File: config.mk
export PLATFORM = ihp-sg13g2
export DESIGN_NAME = iic_xfer_seq
export DESIGN_NICKNAME = d
export VERILOG_FILES = /design/src/rtl/iic_xfer_seq.sv
export SDC_FILE = /design/constraint.sdc
export NUM_CORES = 1
export LEC_CHECK = 0
export ABC_AREA = 1
export BUFFER_PORTS_ARGS = -buffer_cell sg13g2_buf_2
export CAP_MARGIN = 20
export CORE_MARGIN = 25
export CORE_UTILIZATION = 44
export DETAILED_ROUTE_END_ITERATION = 8
export PLACE_DENSITY_LB_ADDON = 0.15
export SETUP_SLACK_MARGIN = 0.1
export SLEW_MARGIN = 25
export SYNTH_ARGS = -nofsm -noshare
export SYNTH_HDL_FRONTEND = slang
export SYNTH_SLANG_ARGS = --single-unit
File: constraint.sdc
create_clock -name I_clk -period 6.25 [get_ports I_clk]
set_clock_uncertainty 0.1 [all_clocks]
set_input_delay 0.625 -clock I_clk [delete_from_list [all_inputs] [get_ports I_clk]]
set_output_delay 0.625 -clock I_clk [all_outputs]
set_load 0.02 [all_outputs]
File: src/rtl/iic_xfer_seq.sv
// Transaction sequencer in front of the iic_rw byte engine: buffers write payload,
// launches the engine, forwards read bytes, retries on error. Optional ack polling: IIC_ACKPOLL_EN.
module iic_xfer_seq #(
   parameter int ADDRWIDTH = 16,
   parameter int NUMWIDTH  = 6,
   parameter int MAX_RETRY = 3,
   parameter int RETRY_GAP = 64
) (
   input  logic                 I_clk,
   input  logic                 I_rst,
   input  logic                 I_req,
   input  logic                 I_req_rw,
   input  logic [6:0]           I_req_dev,
   input  logic [ADDRWIDTH-1:0] I_req_addr,
   input  logic [NUMWIDTH-1:0]  I_req_num,
   output logic                 O_req_ack,
   input  logic [7:0]           I_wdata,
   input  logic                 I_wvalid,
   output logic                 O_wready,
   output logic [7:0]           O_rdata,
   output logic                 O_rvalid,
   output logic                 O_done,
   output logic                 O_fail,
   output logic                 O_busy,
   output logic [6:0]           O_device,
   output logic [ADDRWIDTH-1:0] O_addr,
   output logic [NUMWIDTH-1:0]  O_num,
   output logic                 O_rw,
   output logic                 O_start,
   output logic [7:0]           O_databyte,
   input  logic                 I_busy,
   input  logic                 I_nextdata,
   input  logic [7:0]           I_databyte,
   input  logic                 I_datavalid,
   input  logic                 I_error
);
   localparam int DEPTH = 1 << NUMWIDTH;
   localparam int RW    = (MAX_RETRY > 0) ? $clog2(MAX_RETRY + 1) : 1;
   localparam int TW    = 16;

   typedef enum logic [3:0] {
      S_IDLE, S_FILL, S_LAUNCH, S_WAITB, S_RUN, S_ERR, S_GAP, S_DONE, S_FAIL
`ifdef IIC_ACKPOLL_EN
      , S_PGAP, S_PLAUNCH, S_PWAIT, S_PRUN
`endif
   } state_t;

   state_t                state, state_nxt;
   logic [7:0]            mem [DEPTH];
   logic [NUMWIDTH-1:0]   wr_ptr, rd_ptr, snap_ptr, rd_nxt;
   logic [NUMWIDTH:0]     count, snap_cnt;
   logic [RW-1:0]         retry;
   logic [TW-1:0]         tmr;
   logic [6:0]            dev;
   logic [ADDRWIDTH-1:0]  addr;
   logic [NUMWIDTH-1:0]   num;
   logic                  rw, ack, rvalid;
   logic [7:0]            rdata, databyte;
   logic                  push, pop, clear, rewind;
`ifdef IIC_ACKPOLL_EN
   logic [8:0]            probes;
`endif

   assign push   = I_wvalid & O_wready;
   assign pop    = I_nextdata & (count != '0);
   assign clear  = (state == S_DONE) || (state == S_FAIL);
   assign rewind = (state == S_ERR);

   always_ff @(posedge I_clk or posedge I_rst) begin
      if (I_rst) state <= S_IDLE;
      else       state <= state_nxt;
   end

   always_comb begin
      state_nxt = state;
      case (state)
         S_IDLE:   if (I_req) state_nxt = (I_req_num == '0) ? S_DONE : (I_req_rw ? S_LAUNCH : S_FILL);
         S_FILL:   if (count == {1'b0, num}) state_nxt = S_LAUNCH;
         S_LAUNCH: state_nxt = S_WAITB;
         S_WAITB:  if (I_busy) state_nxt = S_RUN;
                   else if (tmr == TW'(3)) state_nxt = S_ERR;
         S_RUN: begin
            if (I_error) state_nxt = S_ERR;
            else if (!I_busy) begin
`ifdef IIC_ACKPOLL_EN
               state_nxt = rw ? S_DONE : S_PGAP;
`else
               state_nxt = S_DONE;
`endif
            end
         end
         S_ERR:    state_nxt = (retry == RW'(MAX_RETRY)) ? S_FAIL : S_GAP;
         S_GAP:    if (tmr == TW'(RETRY_GAP - 1)) state_nxt = S_LAUNCH;
         S_DONE:   state_nxt = S_IDLE;
         S_FAIL:   state_nxt = S_IDLE;
`ifdef IIC_ACKPOLL_EN
         S_PGAP:   if (tmr == TW'(RETRY_GAP - 1)) state_nxt = (probes == 9'd256) ? S_FAIL : S_PLAUNCH;
         S_PLAUNCH: state_nxt = S_PWAIT;
         // a probe that never raises busy counts as a failed probe
         S_PWAIT:  if (I_busy) state_nxt = S_PRUN;
                   else if (tmr == TW'(3)) state_nxt = S_PGAP;
         S_PRUN:   if (I_error) state_nxt = S_PGAP;
                   else if (!I_busy) state_nxt = S_DONE;
`endif
         default:  state_nxt = S_IDLE;
      endcase
   end

   // shared timer restarts on every state change (WAITB timeout, retry gap)
   always_ff @(posedge I_clk or posedge I_rst) begin
      if (I_rst) tmr <= '0;
      else       tmr <= (state_nxt != state) ? '0 : tmr + TW'(1);
   end

   always_ff @(posedge I_clk or posedge I_rst) begin
      if (I_rst) begin
         dev <= '0; addr <= '0; num <= '0; rw <= 1'b0;
         ack <= 1'b0; rvalid <= 1'b0; rdata <= '0; retry <= '0;
`ifdef IIC_ACKPOLL_EN
         probes <= '0;
`endif
      end else begin
         ack    <= (state == S_IDLE) && I_req;
         rvalid <= (state == S_RUN) && I_datavalid;
         if (I_datavalid) rdata <= I_databyte;
         if (state == S_IDLE && I_req) begin
            dev <= I_req_dev; addr <= I_req_addr; num <= I_req_num; rw <= I_req_rw;
         end
         if (state == S_ERR && state_nxt == S_GAP) retry <= retry + RW'(1);
         else if (clear)                           retry <= '0;
`ifdef IIC_ACKPOLL_EN
         if (state == S_RUN && state_nxt == S_PGAP) num <= '0;
         if (state == S_RUN)          probes <= '0;
         else if (state == S_PLAUNCH) probes <= probes + 9'd1;
`endif
      end
   end

   always_comb begin
      rd_nxt = rd_ptr;
      if (clear)       rd_nxt = '0;
      else if (rewind) rd_nxt = snap_ptr;
      else if (pop)    rd_nxt = rd_ptr + NUMWIDTH'(1);
   end

   always_ff @(posedge I_clk) begin
      if (push) mem[wr_ptr] <= I_wdata;
   end

   // head register looks ahead at the next read pointer so a pop shows the new head next cycle
   always_ff @(posedge I_clk or posedge I_rst) begin
      if (I_rst) begin
         wr_ptr <= '0; rd_ptr <= '0; count <= '0;
         snap_ptr <= '0; snap_cnt <= '0; databyte <= '0;
      end else begin
         databyte <= (push && wr_ptr == rd_nxt) ? I_wdata : mem[rd_nxt];
         rd_ptr   <= rd_nxt;
         if (clear) begin
            wr_ptr <= '0; count <= '0;
         end else if (rewind) begin
            count <= snap_cnt;
         end else begin
            if (push) wr_ptr <= wr_ptr + NUMWIDTH'(1);
            count <= count + {{NUMWIDTH{1'b0}}, push} - {{NUMWIDTH{1'b0}}, pop};
         end
         if (state == S_LAUNCH) begin
            snap_ptr <= rd_ptr; snap_cnt <= count;
         end
      end
   end

   assign O_wready   = (state == S_FILL) && (count < {1'b0, num});
   assign O_busy     = (state != S_IDLE);
   assign O_done     = (state == S_DONE);
   assign O_fail     = (state == S_FAIL);
`ifdef IIC_ACKPOLL_EN
   assign O_start    = (state == S_LAUNCH) || (state == S_PLAUNCH);
`else
   assign O_start    = (state == S_LAUNCH);
`endif
   assign O_req_ack  = ack;
   assign O_rdata    = rdata;
   assign O_rvalid   = rvalid;
   assign O_device   = dev;
   assign O_addr     = addr;
   assign O_num      = num;
   assign O_rw       = rw;
   assign O_databyte = databyte;
endmodule

---- After elaboration in Yosys (flattened, before gate mapping) ----
Memory sizes are Yosys's and may differ from the RTL's. A register that Yosys moved wholly into a read port is not among the register bits.
Cells that the tools add are included.
word-level totals
  output and inout bits ................... 53
  memory bits (writable) .................. 512
  memories kept ........................... 1
  logic and storage cells ................. 76
  input bits .............................. 54
  register bits ........................... 94
memories
  memory  words  bits a word  rd ports  clocked after Yosys merged registers in  wr ports  line  source
  mem     64     8            1         1                                        1         49    logic [7:0] mem [DEPTH];
cells by class
  bitwise logic cells ..................... 2
  mux-type cells .......................... 24
  magnitude comparators ................... 1
  equality and inequality tests ........... 15
  add/subtract/negate cells ............... 6
  reductions and logical operators ........ 12
operator list
  operator                                                                 count
  6-bit two-way mux                                                        6
  4-bit two-way mux                                                        8
  4-bit case mux with 7 select lines                                       1
  4-bit by 3-bit equality test with 1-bit output (second input constant)   5
  16-bit by 1-bit adder with 16-bit output (second input constant)         1
  16-bit by 2-bit equality test with 1-bit output (second input constant)  1
  16-bit by 6-bit equality test with 1-bit output (second input constant)  1
  16-bit two-way mux                                                       1
  7-bit two-way mux                                                        2
  6-bit by 1-bit adder with 6-bit output (second input constant)           2
  4-bit by 2-bit equality test with 1-bit output (second input constant)   2
  7-bit by 1-bit adder with 7-bit output                                   1
  7-bit by 6-bit equality test with 1-bit output                           1
  7-bit by 6-bit < comparator with 1-bit output                            1
  7-bit nonzero test                                                       1
  7-bit by 1-bit subtractor with 7-bit output                              1
  6-bit zero test                                                          1
  2-bit two-way mux                                                        3
  4-bit by 1-bit equality test with 1-bit output (second input constant)   1
  4-bit equality test (second input constant)                              1
  1-bit logical AND                                                        4
  4-bit zero test                                                          1
  4-bit != test                                                            1
  2-bit nonzero test                                                       2
  9 further kinds                                                          11

---- Longest topological paths before layout ----
Gate-level depths: netlist of run 1.
  word-level depth ........................ 7
  depth in mapped cells ................... 26
  depth with buffers taken out ............ 26

---- Worst setup path before layout of run 1 ----
No wires, ideal clock.
  path type ............................... input to register
  from .................................... in I_nextdata
  to ...................................... reg databyte[0] (netlist: O_databyte[0]), read port of mem
  required time ........................... 6.032 ns
  setup slack ............................. 4.094 ns
  data arrival time ....................... 1.938 ns
  path buffers ............................ 4
  stages on the path ...................... 19
  setup time .............................. 0.118 ns
  path through ............................ inv_1 > nor3_2 > nand3_1 > inv_2 > nand2_2 > inv_2 > nor2_1 > nor3_1 > a21oi_2 > buf_8 > nor2_2 > buf_8 > xnor2_1 > nor4_2 > buf_8 > nand2_2 > buf_8 > nand2_2 > nand2_2
between the ends
  longest elaborated chain between the ends .. 4
ends and longest elaborated chain
  item               line  source
  from (decl)        32    input logic I_nextdata,
  1-bit bitwise AND  65    assign pop = I_nextdata & (count != '0);
  6-bit two-way mux  143   else if (pop) rd_nxt = rd_ptr + NUMWIDTH'(1);
  6-bit two-way mux  142   else if (rewind) rd_nxt = snap_ptr;
  6-bit two-way mux  141   if (clear) rd_nxt = '0;
  to (decl)          58    logic [7:0] rdata, databyte;
No other way between the ends.
A chain may end at the register's enable or synchronous reset.

---- Worst setup path after layout of run 1 ----
  from .................................... reg state[2]
  to ...................................... reg databyte[5] (netlist: O_databyte[5]), read port of mem
between the ends
  longest elaborated chain between the ends .. 3
  elaborated cells between the ends (all ways) .. 6
  classes of those cells .................. 3 x eq/ne; 2 x mux; 1 x reduce/logical
ends and longest elaborated chain
  item                                                                          line     source
  from (decl)                                                                   48       state_t state, state_nxt;
  from (signal assigned)                                                        71       else state <= state_nxt;
  4-bit by 3-bit equality test with 1-bit output, or another cell as far along  67       assign rewind = (state == S_ERR);
  6-bit two-way mux / 1-bit logical OR (equally long branches)                  142, 66
  6-bit two-way mux *                                                           141
Every way passes the cells marked *; elsewhere a longest branch is shown, timed or not.

==> results of run 1 <==
## logic make-up after synthesis
logic type / synth area share
mux: 0.0105
flops: 0.530
simple gates: 0.273
other cells: 0.000128
compound gates: 0.0947
xor+xnor: 0.00358
buf+inv: 0.0887
## worst max path at each step
stage / depth (start not counted) / startpoint / to
finish: 25 / state[2] / O_databyte[5]
global route: 25 / state[2] / O_databyte[2]
CTS: 25 / state[2] / O_databyte[2]
detailed placement: 23 / I_nextdata / O_databyte[2]
global placement: 23 / I_nextdata / O_databyte[5]
floorplan: 1 / I_rst / O_addr[0]
## layer usage
layer / GRT usage / share of wire / up-vias
Metal5: 0 / 0.00065 / -
Metal4: 0.000603 / 0.025 / 8
Metal3: 0.167 / 0.49 / 441
Metal2: 0.208 / 0.48 / 11700
Metal1: - / - / 13400
## area by class of cell
| cell class | instances | share of cell area |
|---|---|---|
| Clock inverter | 1 | 0.000112 |
| Tie cell | 512 | 0.0574 |
| Clock buffer | 97 | 0.0680 |
| Inverter | 132 | 0.0126 |
| Sequential cell | 614 | 0.465 |
| Multi-Input combinational cell | 2470 | 0.334 |
| Timing Repair Buffer | 534 | 0.0628 |
## power by group through the flow
| stage | Clock (mW) | Sequential (mW) | Combinational [mW] |
|---|---|---|---|
| 2_1_floorplan | 0 | 6.01 | 3.24 |
| 3_3_place_gp | 0 | 6.00 | 4.32 |
| 3_5_place_dp | 0 | 6.00 | 4.32 |
| 4_1_cts | 3.48 | 5.96 | 4.34 |
| 5_1_grt | 3.61 | 5.98 | 4.86 |
| 6_report | 3.45 | 5.96 | 4.34 |
## sequential cells by signal, indices dropped and copies added (netlist names), 2 cells and up
register	count
wr_ptr	6
O_addr	16
O_device	7
mem	512
rd_ptr	6
tmr	16
count	7
state	4
snap_cnt	7
snap_ptr	6
O_rdata	8
O_databyte	8
O_num	6
retry	2
## stage by stage
step                std cells  power [mW]   util  setup WS [ns]
finish                   4360        13.7  0.508           2.69
global route             4360        14.5  0.508           2.30
CTS                      4360        13.8  0.508           2.64
detailed placement       4262        10.3  0.474           2.44
global placement         4262        10.3  0.474           2.52
floorplan                4093        9.25      -           3.56
## cell usage after synthesis, drive strengths merged
cell type	number
a21o	3
a21oi	51
a22oi	5
and2	2
and3	1
buf	365
dfrbpq	614
inv	132
mux2	33
nand2	842
nand2b	146
nand3	620
nand3b	72
nand4	7
nor2	87
nor2b	9
nor3	41
nor4	6
o21ai	530
or2	1
tiehi	1
xnor2	8
xor2	6
## cells in the final DEF (no fill, tap or decap), drive strengths merged
master and n:
nand3b 72, or2 1, nor2 87, dfrbpq 614, nand4 7, a21oi 51, tiehi 512, nor4 6
and3 1, inv 133, xor2 6, nor2b 9, nand2 842, xnor2 8, o21ai 530, and2 2
mux2 33, nand3 620, nor3 41, buf 631, a21o 3, nand2b 146, a22oi 5
## worst max-delay path, cell delays in order, from the launching register on
cell and delay (ns):
dfrbpq_1 0.20, inv_2 0.06, nor2_2 0.07, inv_2 0.05, nor2_1 0.13, nor2_2 0.13, inv_4 0.04, buf_1 0.24
a21oi_2 0.22, nand2_2 0.16, buf_1 0.19, buf_1 0.16, buf_1 0.18, buf_1 0.22, buf_1 0.21, buf_1 0.19
buf_1 0.18, nand2b_1 0.08, nand3_1 0.04, nand3_1 0.09, nand3_1 0.09, nand3_1 0.11, nand3_1 0.12, nand2_1 0.09
nand2_2 0.04, nand2_2 0.04
==> impl_metrics.ini, run 1 <==
[outcome]
status = finished with violations
violations = fanout limit

[critical_path]
reg2reg_from = state[2]
reg2reg_slack_ns = 2.69
critical_path_arrival_ns = 3.69
crit_type = reg2reg
reg2reg_depth = 25
rr_endpoint = O_databyte[5]
critPathLaunchType = flop
crit_path_max_fanout = 8
critPathCaptureType = flop
cp.required_ns = 6.37

[sta]
hold_viol_final = 0
relSlewSlack = 0.308
rsz0062_at_grt = false
hold_slack_ns = 0.174
tns_ns = 0
drv_fanout = 1
period_minus_slack_ns = 3.56
worst_pin_slew_ns = 1.74
max_freq_mhz = 281
min_period_over_period = 0.570
setup_violations = 0
finalMaxSlewViolations = 0

[global_routing]
grt_pass1_vias = 26100
grt-ovfl-total = 0
antenna_found_initial = 0
grt_max_degree = 17
grt_use_total = 0.0930
grt_pass1_wl_mm = 182

[detailed_routing]
wl_metal4_mm = 3.03
drtPass1Iterations = 6
antenna_left = 0
wl_per_cell_um = 27.6
wl_metal3_mm = 59.2
drcViolationCount = 0
drt_wl_total_mm = 120
viasPerCell = 5.85
drt-metal2-wl_mm = 58.2
vias = 25500
drt_iter0_drc = 1278

[logic_synthesis]
synth.area.top_cells = dfrbpq_1 (53%), nand2_1 (10%), nand3_1 (9.9%)
netlist.area_leader.share = 0.530
ys_seq_elements = 614
ys_types = 35
syn_inst = 3582
syn_area_um2 = 56800
yosysTopAreaCell = dfrbpq_1
yosys_warnings = 1
synth_area_per_cell_um2 = 15.9
ys_seq_area_frac = 0.530

[clock_network]
holdBufCountCts = 0
cts_max_level = 4
cts_resized = 0
clk_pin_slew_ns = 0.02
cts_post_setup_buffers_inserted = 0
clk_latency_ns = 0.34
clockBufferDepth = 3
cts_made_buffers = 94
cts_tree = built
cts-root-buf = buf_16
cts_sinks = 614

[finish]
n_antenna_cell = 0
drive_above_1_share = 0.0651
multiInputGateArea_um2 = 21700
syn2layout_area_growth_pct = 14.0
final_area_um2 = 64700
regArea_um2 = 30100
nNetsFinal = 4412
fillCellCount = 7383

[floorplanning]
core_area_um2 = 127000
initial_core_util = 0.446
nWellTaps = 0
die_h_um = 409
pin_count = 107
die-area_um2 = 167000
fp-row-count = 94
die_x_um = 409

[power_and_ir_drop]
p_leak_nw = 4220
clkPwrFrac = 0.251
power.density_nw_per_um2 = 212
p_comb_frac = 0.316
pwr-share-seq = 0.434
switchingPower_mw = 4.28
vdd_drop_max_v = 0.00995
switching_share = 0.311
intPower_mw = 9.46

[placed_design]
io_buffer_count = 106
hpwl_mm = 92.4
place_congestion = 0.561
placedInstanceArea_um2 = 60300

[min_path]
hold_depth = 1
min_to = tmr[0]
hp-class = reg2reg
hold_path.startpoint = tmr[0]

[run]
drv_cap = 0
Power figures use the tool's default switching activity.
==> run 2, diff against run 1 <==
- ABC_AREA: 1 -> 0
- clock period: 6.25 -> 3.47 ns (I/O delays scaled with it)
==> run 2 against run 1 <==
Critical path type unchanged. Final area decreased by 2.3%. Worst hold slack lost 0.084 ns. Largest cell class unchanged. The flow still finishes with violations (fanout limit). Flip-flop and latch count did not move. Setup slack got worse by 2.3 ns. Via count decreased by 23%. Critical path depth down 12. Synthesized area down 2.5%. First-iteration DRC count down 22%.
==> impl_metrics.ini, run 2 <==
[sta]
worst_pin_slew_ns = 0.694
min_period_over_period = 0.902
tns_ns = 0
drv_fanout = 1
relSlewSlack = 0.723
hold_viol_final = 0
hold_slack_ns = 0.0891
period_minus_slack_ns = 3.13
max_freq_mhz = 319
finalMaxSlewViolations = 0
setup_violations = 0
rsz0062_at_grt = false

[detailed_routing]
vias = 19600
drtPass1Iterations = 5
drt_iter0_drc = 991
wl_per_cell_um = 36.0
antenna_left = 0
drcViolationCount = 0
drt_wl_total_mm = 112
viasPerCell = 6.32

[finish]
most-common-layout-cells = dfrbpq_1 (614), mux2_1 (574), tiehi (512)
final_common_cell = dfrbpq_1
nNetsFinal = 3156
top_register = mem
n_antenna_cell = 0
syn2layout_area_growth_pct = 14.3
largest_reg_flops = 512
drive_above_1_share = 0.0825

[logic_synthesis]
syn_area_um2 = 55400
synth.area.top_cells = dfrbpq_1 (54%), mux2_1 (19%), mux4_1 (7.2%)
yosys.area_share.xor_xnor = 0.00786
yosysTopAreaCell = dfrbpq_1
synth_comb_area_leader = multiplexers
ys_seq_elements = 614
ys_types = 42
synth_area_per_cell_um2 = 23.1
netlist.area_leader.share = 0.543
synth-simple-area-share = 0.0724
ys.flop_type = dfrbpq_1
yosys_warnings = 1
synth-compound-area-share = 0.0465
synth.most_common_cell = dfrbpq_1
syn_inst = 2402
synthTopCellsByCount = dfrbpq_1 (614), mux2_1 (574), nand2_1 (144), inv_1 (114), buf_1 (113)
ys_seq_area_frac = 0.543
synth.mux.area_fraction = 0.261

[clock_network]
clockBufferDepth = 3
clk_pin_slew_ns = 0.02
cts_max_level = 4
cts-root-buf = buf_16
clk_latency_ns = 0.35
cts_sinks = 614
cts_made_buffers = 94
cts_tree = built
cts_post_setup_buffers_inserted = 0

[global_routing]
grt_max_degree = 17
grt_use_total = 0.0878
grt_pass1_vias = 21100
grt_pass1_wl_mm = 166
grt-ovfl-total = 0
antenna_found_initial = 1

[critical_path]
critical_path_arrival_ns = 3.25
cp.required_ns = 3.59
reg2reg_depth = 13
reg2reg_from = count[4]
critPathLaunchType = flop
crit_type = reg2reg
cp-startpoint = count[4]
crit_path_max_fanout = 8
critPathCaptureType = flop

[outcome]
status = finished with violations
violations = fanout limit

[floorplanning]
initial_core_util = 0.445
die-area_um2 = 164000
nWellTaps = 0
die_x_um = 405
core_area_um2 = 125000
fp-row-count = 93
pin_count = 107
die_h_um = 405

[power_and_ir_drop]
p_leak_nw = 4230
vdd_drop_max_v = 0.00670
power.density_nw_per_um2 = 391

[placed_design]
hpwl_mm = 84.7
io_buffer_count = 106
place_congestion = 0.543

[min_path]
hp-class = in2reg
hold_path.startpoint = I_req_num[4]
hold_depth = 3

[run]
drv_cap = 0
[run 2: cell types whose count changed in the layout (fill, tap and decap cells not counted), sizes merged, moves of 27 or more]
cell | previous run | this run
mux2 | 33 | 575
nand3 | 620 | 60
a221oi | 0 | 37
buf | 631 | 468
mux4 | 0 | 105
nand3b | 72 | 5
o21ai | 530 | 93
a21o | 3 | 41
nand2b | 146 | 10
nand2 | 842 | 147
and3 | 1 | 28
[run 2: worst max-delay path, cell delays in order (launching register included)]
cell      delay, ns
dfrbpq_1       0.19
buf_1          0.13
nor4_2         0.25
and2_1         0.20
a21oi_1        0.16
nand2_2        0.20
buf_2          0.21
buf_1          0.24
buf_1          0.20
mux4_1         0.26
a221oi_1       0.37
a221oi_1       0.24
o21ai_1        0.11
a21o_1         0.14
[run 2: layer usage]
| layer | global-route usage | routed length, µm | vias up |
|---|---|---|---|
| Metal1 | - | - | 9955 |
| Metal2 | 0.202 | 55800 | 9319 |
| Metal3 | 0.153 | 53800 | 337 |
| Metal4 | 0.000458 | 2030 | 8 |
| Metal5 | 0 | 32 | - |
[run 2: final timing paths]
kind	to	slack, ns
max	O_databyte[2]	0.34
min	O_num[4]	0.09
max reg2reg	O_databyte[2]	0.34
min reg2reg	count[4]	0.19
max in group asynchronous	O_addr[11]	2.25
min in group asynchronous	tmr[7]	0.38
[run 2: logic make-up after synthesis]
logic type / count (synthesis)
DFF: 614
muxes: 680
xor gates and xnor gates: 30
other: 1
buffers and inverters: 397
and+or+nand+nor: 441
AOI/OAI and AO/OA: 239
[run 2: what timing repair did]
action	in CTS	in global routing
endpoints found under the setup margin	0	4
hold buffers	3	0
gates resized for setup	0	1
endpoints found under the hold margin	3	0
[run 2: stage by stage]
| stage | total power [mW] | cells | utilization | area (µm²) | setup slack [ns] |
|---|---|---|---|---|---|
| final | 24.7 | 3104 | 0.508 | 63300 | 0.339 |
| after global routing | 25.6 | 3104 | 0.508 | 63300 | 0.134 |
| after floorplan | 17.2 | 2913 | - | 59100 | 1.06 |
| after global placement | 18.5 | 3003 | 0.472 | 58800 | 0.258 |
| after CTS | 24.8 | 3104 | 0.508 | 63300 | 0.207 |
| after detailed placement | 18.6 | 3003 | 0.472 | 58800 | 0.254 |
[run 2: area by class of cell]
cell class | instances | area [µm²]
fillers | 6645 | 61200
flip-flops and latches | 614 | 30100
multi-input cells | 1390 | 21500
clock buffers | 97 | 4400
tie cells | 512 | 3720
repair buffers | 374 | 2970
inverters | 116 | 650
clock inverters | 1 | 7.26
[run 2: where the power goes]
part           internal, mW  switching [mW]
clock                  4.06            2.14
combinational          3.66            3.48
sequential             11.0           0.419
==> run 3, diff against run 2 <==
- CELL_PAD_IN_SITES_DETAIL_PLACEMENT: not set -> 0
- CELL_PAD_IN_SITES_GLOBAL_PLACEMENT: not set -> 1
==> run 3 against run 2 <==
The flow still finishes with violations (fanout limit). Combinational power rose by 2%. First-iteration DRC count is 9.7% higher. Maximum frequency fell by 3.4%. Total power increased by 0.62%. Critical path depth is 4 lower. Die area stayed put. Global-route usage is 0.48 points higher. Register-to-register slack got worse by 0.11 ns. Routed wire length rose by 5.8%. Core utilization decreased by 0.069 points.
==> impl_metrics.ini, run 3 (synthesis results as in run 2) <==
[outcome]
status = finished with violations
violations = fanout limit

[global_routing]
grt_pass1_wl_mm = 172
grt_max_degree = 17
antenna_found_initial = 0
grt-ovfl-total = 0
grt_use_total = 0.0926
grt_pass1_vias = 21200

[clock_network]
cts_sinks = 614
clockBufferDepth = 3
clk_latency_ns = 0.34
cts_tree = built
cts-root-buf = buf_16
cts_made_buffers = 94
cts_max_level = 4
clk_pin_slew_ns = 0.03

[critical_path]
reg2reg_slack_ns = 0.23
reg2reg_depth = 9
reg2reg_from = state[0]
crit_path_max_incr_delay_ns = 0.70
path_common_cell = a221oi_1
critPathCaptureType = flop
cp.required_ns = 3.59
crit_chain = nand3b_1 > nor2_2 > a21oi_2 > a221oi_1 > buf_1 > a221oi_1 > a221oi_1 > o21ai_1 > a21o_1
cp_slowest_cell = a221oi_1
critPathLaunchType = flop
crit_type = reg2reg
critical_path_arrival_ns = 3.36
crit_path_max_fanout = 8
rr_endpoint = O_databyte[0]

[sta]
hold_viol_final = 0
min_period_over_period = 0.935
tns_ns = 0
worst_pin_slew_ns = 0.835
setup_violations = 0
period_minus_slack_ns = 3.24
max_freq_mhz = 308
relSlewSlack = 0.667
drv_fanout = 1
finalMaxSlewViolations = 0
rsz0062_at_grt = false

[run]
drv_cap = 0

[finish]
largest_reg_flops = 512
final_common_cell = dfrbpq_1
fin_util = 0.507
top_register = mem
fillCellCount = 6644
drive_above_1_share = 0.0828
most-common-layout-cells = dfrbpq_1 (614), mux2_1 (574), tiehi (512)
n_antenna_cell = 0
syn2layout_area_growth_pct = 14.1
nNetsFinal = 3144

[power_and_ir_drop]
power.density_nw_per_um2 = 394
p_leak_nw = 4230
vdd_drop_max_v = 0.00757

[detailed_routing]
antenna_left = 0
wl_metal3_mm = 57.1
wl_per_cell_um = 38.2
drt-metal2-wl_mm = 58.4
drcViolationCount = 0
drt_wl_total_mm = 118
drtPass1Iterations = 5
viasPerCell = 6.30
vias = 19500
wl_metal4_mm = 2.56
drt_iter0_drc = 1087

[min_path]
hold_depth = 2
hold_path.startpoint = I_databyte[1]
min_to = O_rdata[1]
hp-class = in2reg

[placed_design]
place_congestion = 0.560
hpwl_mm = 89.3
io_buffer_count = 106

[floorplanning]
die_h_um = 405
fp-row-count = 93
die-area_um2 = 164000
initial_core_util = 0.445
die_x_um = 405
core_area_um2 = 125000
nWellTaps = 0
pin_count = 107
-- run 3: where the power goes --
group,internal (mW),switching [mW]
clock network,4.06,2.15
registers,11.0,0.427
logic,3.67,3.60
total,18.7,6.18
-- run 3: metrics by stage --
stage / cell area (µm²) / setup slack [ns] / hold slack [ns] / total power [mW] / cells
5_1_grt: 63200 / 0.125 / 0.00811 / 25.7 / 3092
3_5_place_dp: 58700 / 0.339 / 0.183 / 18.7 / 2990
4_1_cts: 63200 / 0.303 / 0.0000649 / 24.9 / 3092
3_3_place_gp: 58700 / 0.390 / 0.174 / 18.7 / 2990
6_report: 63200 / 0.227 / 0.0954 / 24.9 / 3092
2_1_floorplan: 59100 / 1.06 / 0.163 / 17.2 / 2913
-- run 3: final cells by class --
type	count	area, µm²	area share
flip-flops and latches	614	30100	0.476
tie cells	512	3720	0.0588
inverters	116	650	0.0103
clock buffers	97	4400	0.0696
repair buffers	362	2880	0.0457
multi-input cells	1390	21500	0.340
clock inverters	1	7.26	0.000115
-- run 3: worst max-delay path: cells and delay by family, from the launching register on --
family,cells,cell delay [ns]
compound gates,6,1.81
simple gates,2,0.63
buf+inv,1,0.32
flops,1,0.25
-- run 3: repair_timing --
item | 4_1_cts | 5_1_grt
resized for setup | 0 | 0
setup endpoints to repair | 0 | 0
setup buffers | 0 | 0
hold endpoints to repair | 4 | 0
hold buffers | 4 | 0
-- run 3: layer usage --
layer / share of wire / vias to the layer above / global-route usage
Metal3: 0.48 / 308 / 0.162
Metal1: - / 9917 / -
Metal4: 0.022 / 2 / 0.00262
Metal5: 0.00047 / - / 0.000165
Metal2: 0.49 / 9256 / 0.210
-- run 3: how the worst max path moves through the flow --
| stage | start | to | slack [ns] | depth (start not counted) |
|---|---|---|---|---|
| after floorplan | I_rst | O_addr[0] | 1.06 | 1 |
| after global placement | state[0] | O_databyte[0] | 0.39 | 11 |
| after detailed placement | state[0] | O_databyte[0] | 0.34 | 11 |
| after CTS | state[0] | O_databyte[0] | 0.30 | 11 |
| after global routing | state[0] | O_databyte[0] | 0.12 | 11 |
| final | state[0] | O_databyte[0] | 0.23 | 9 |
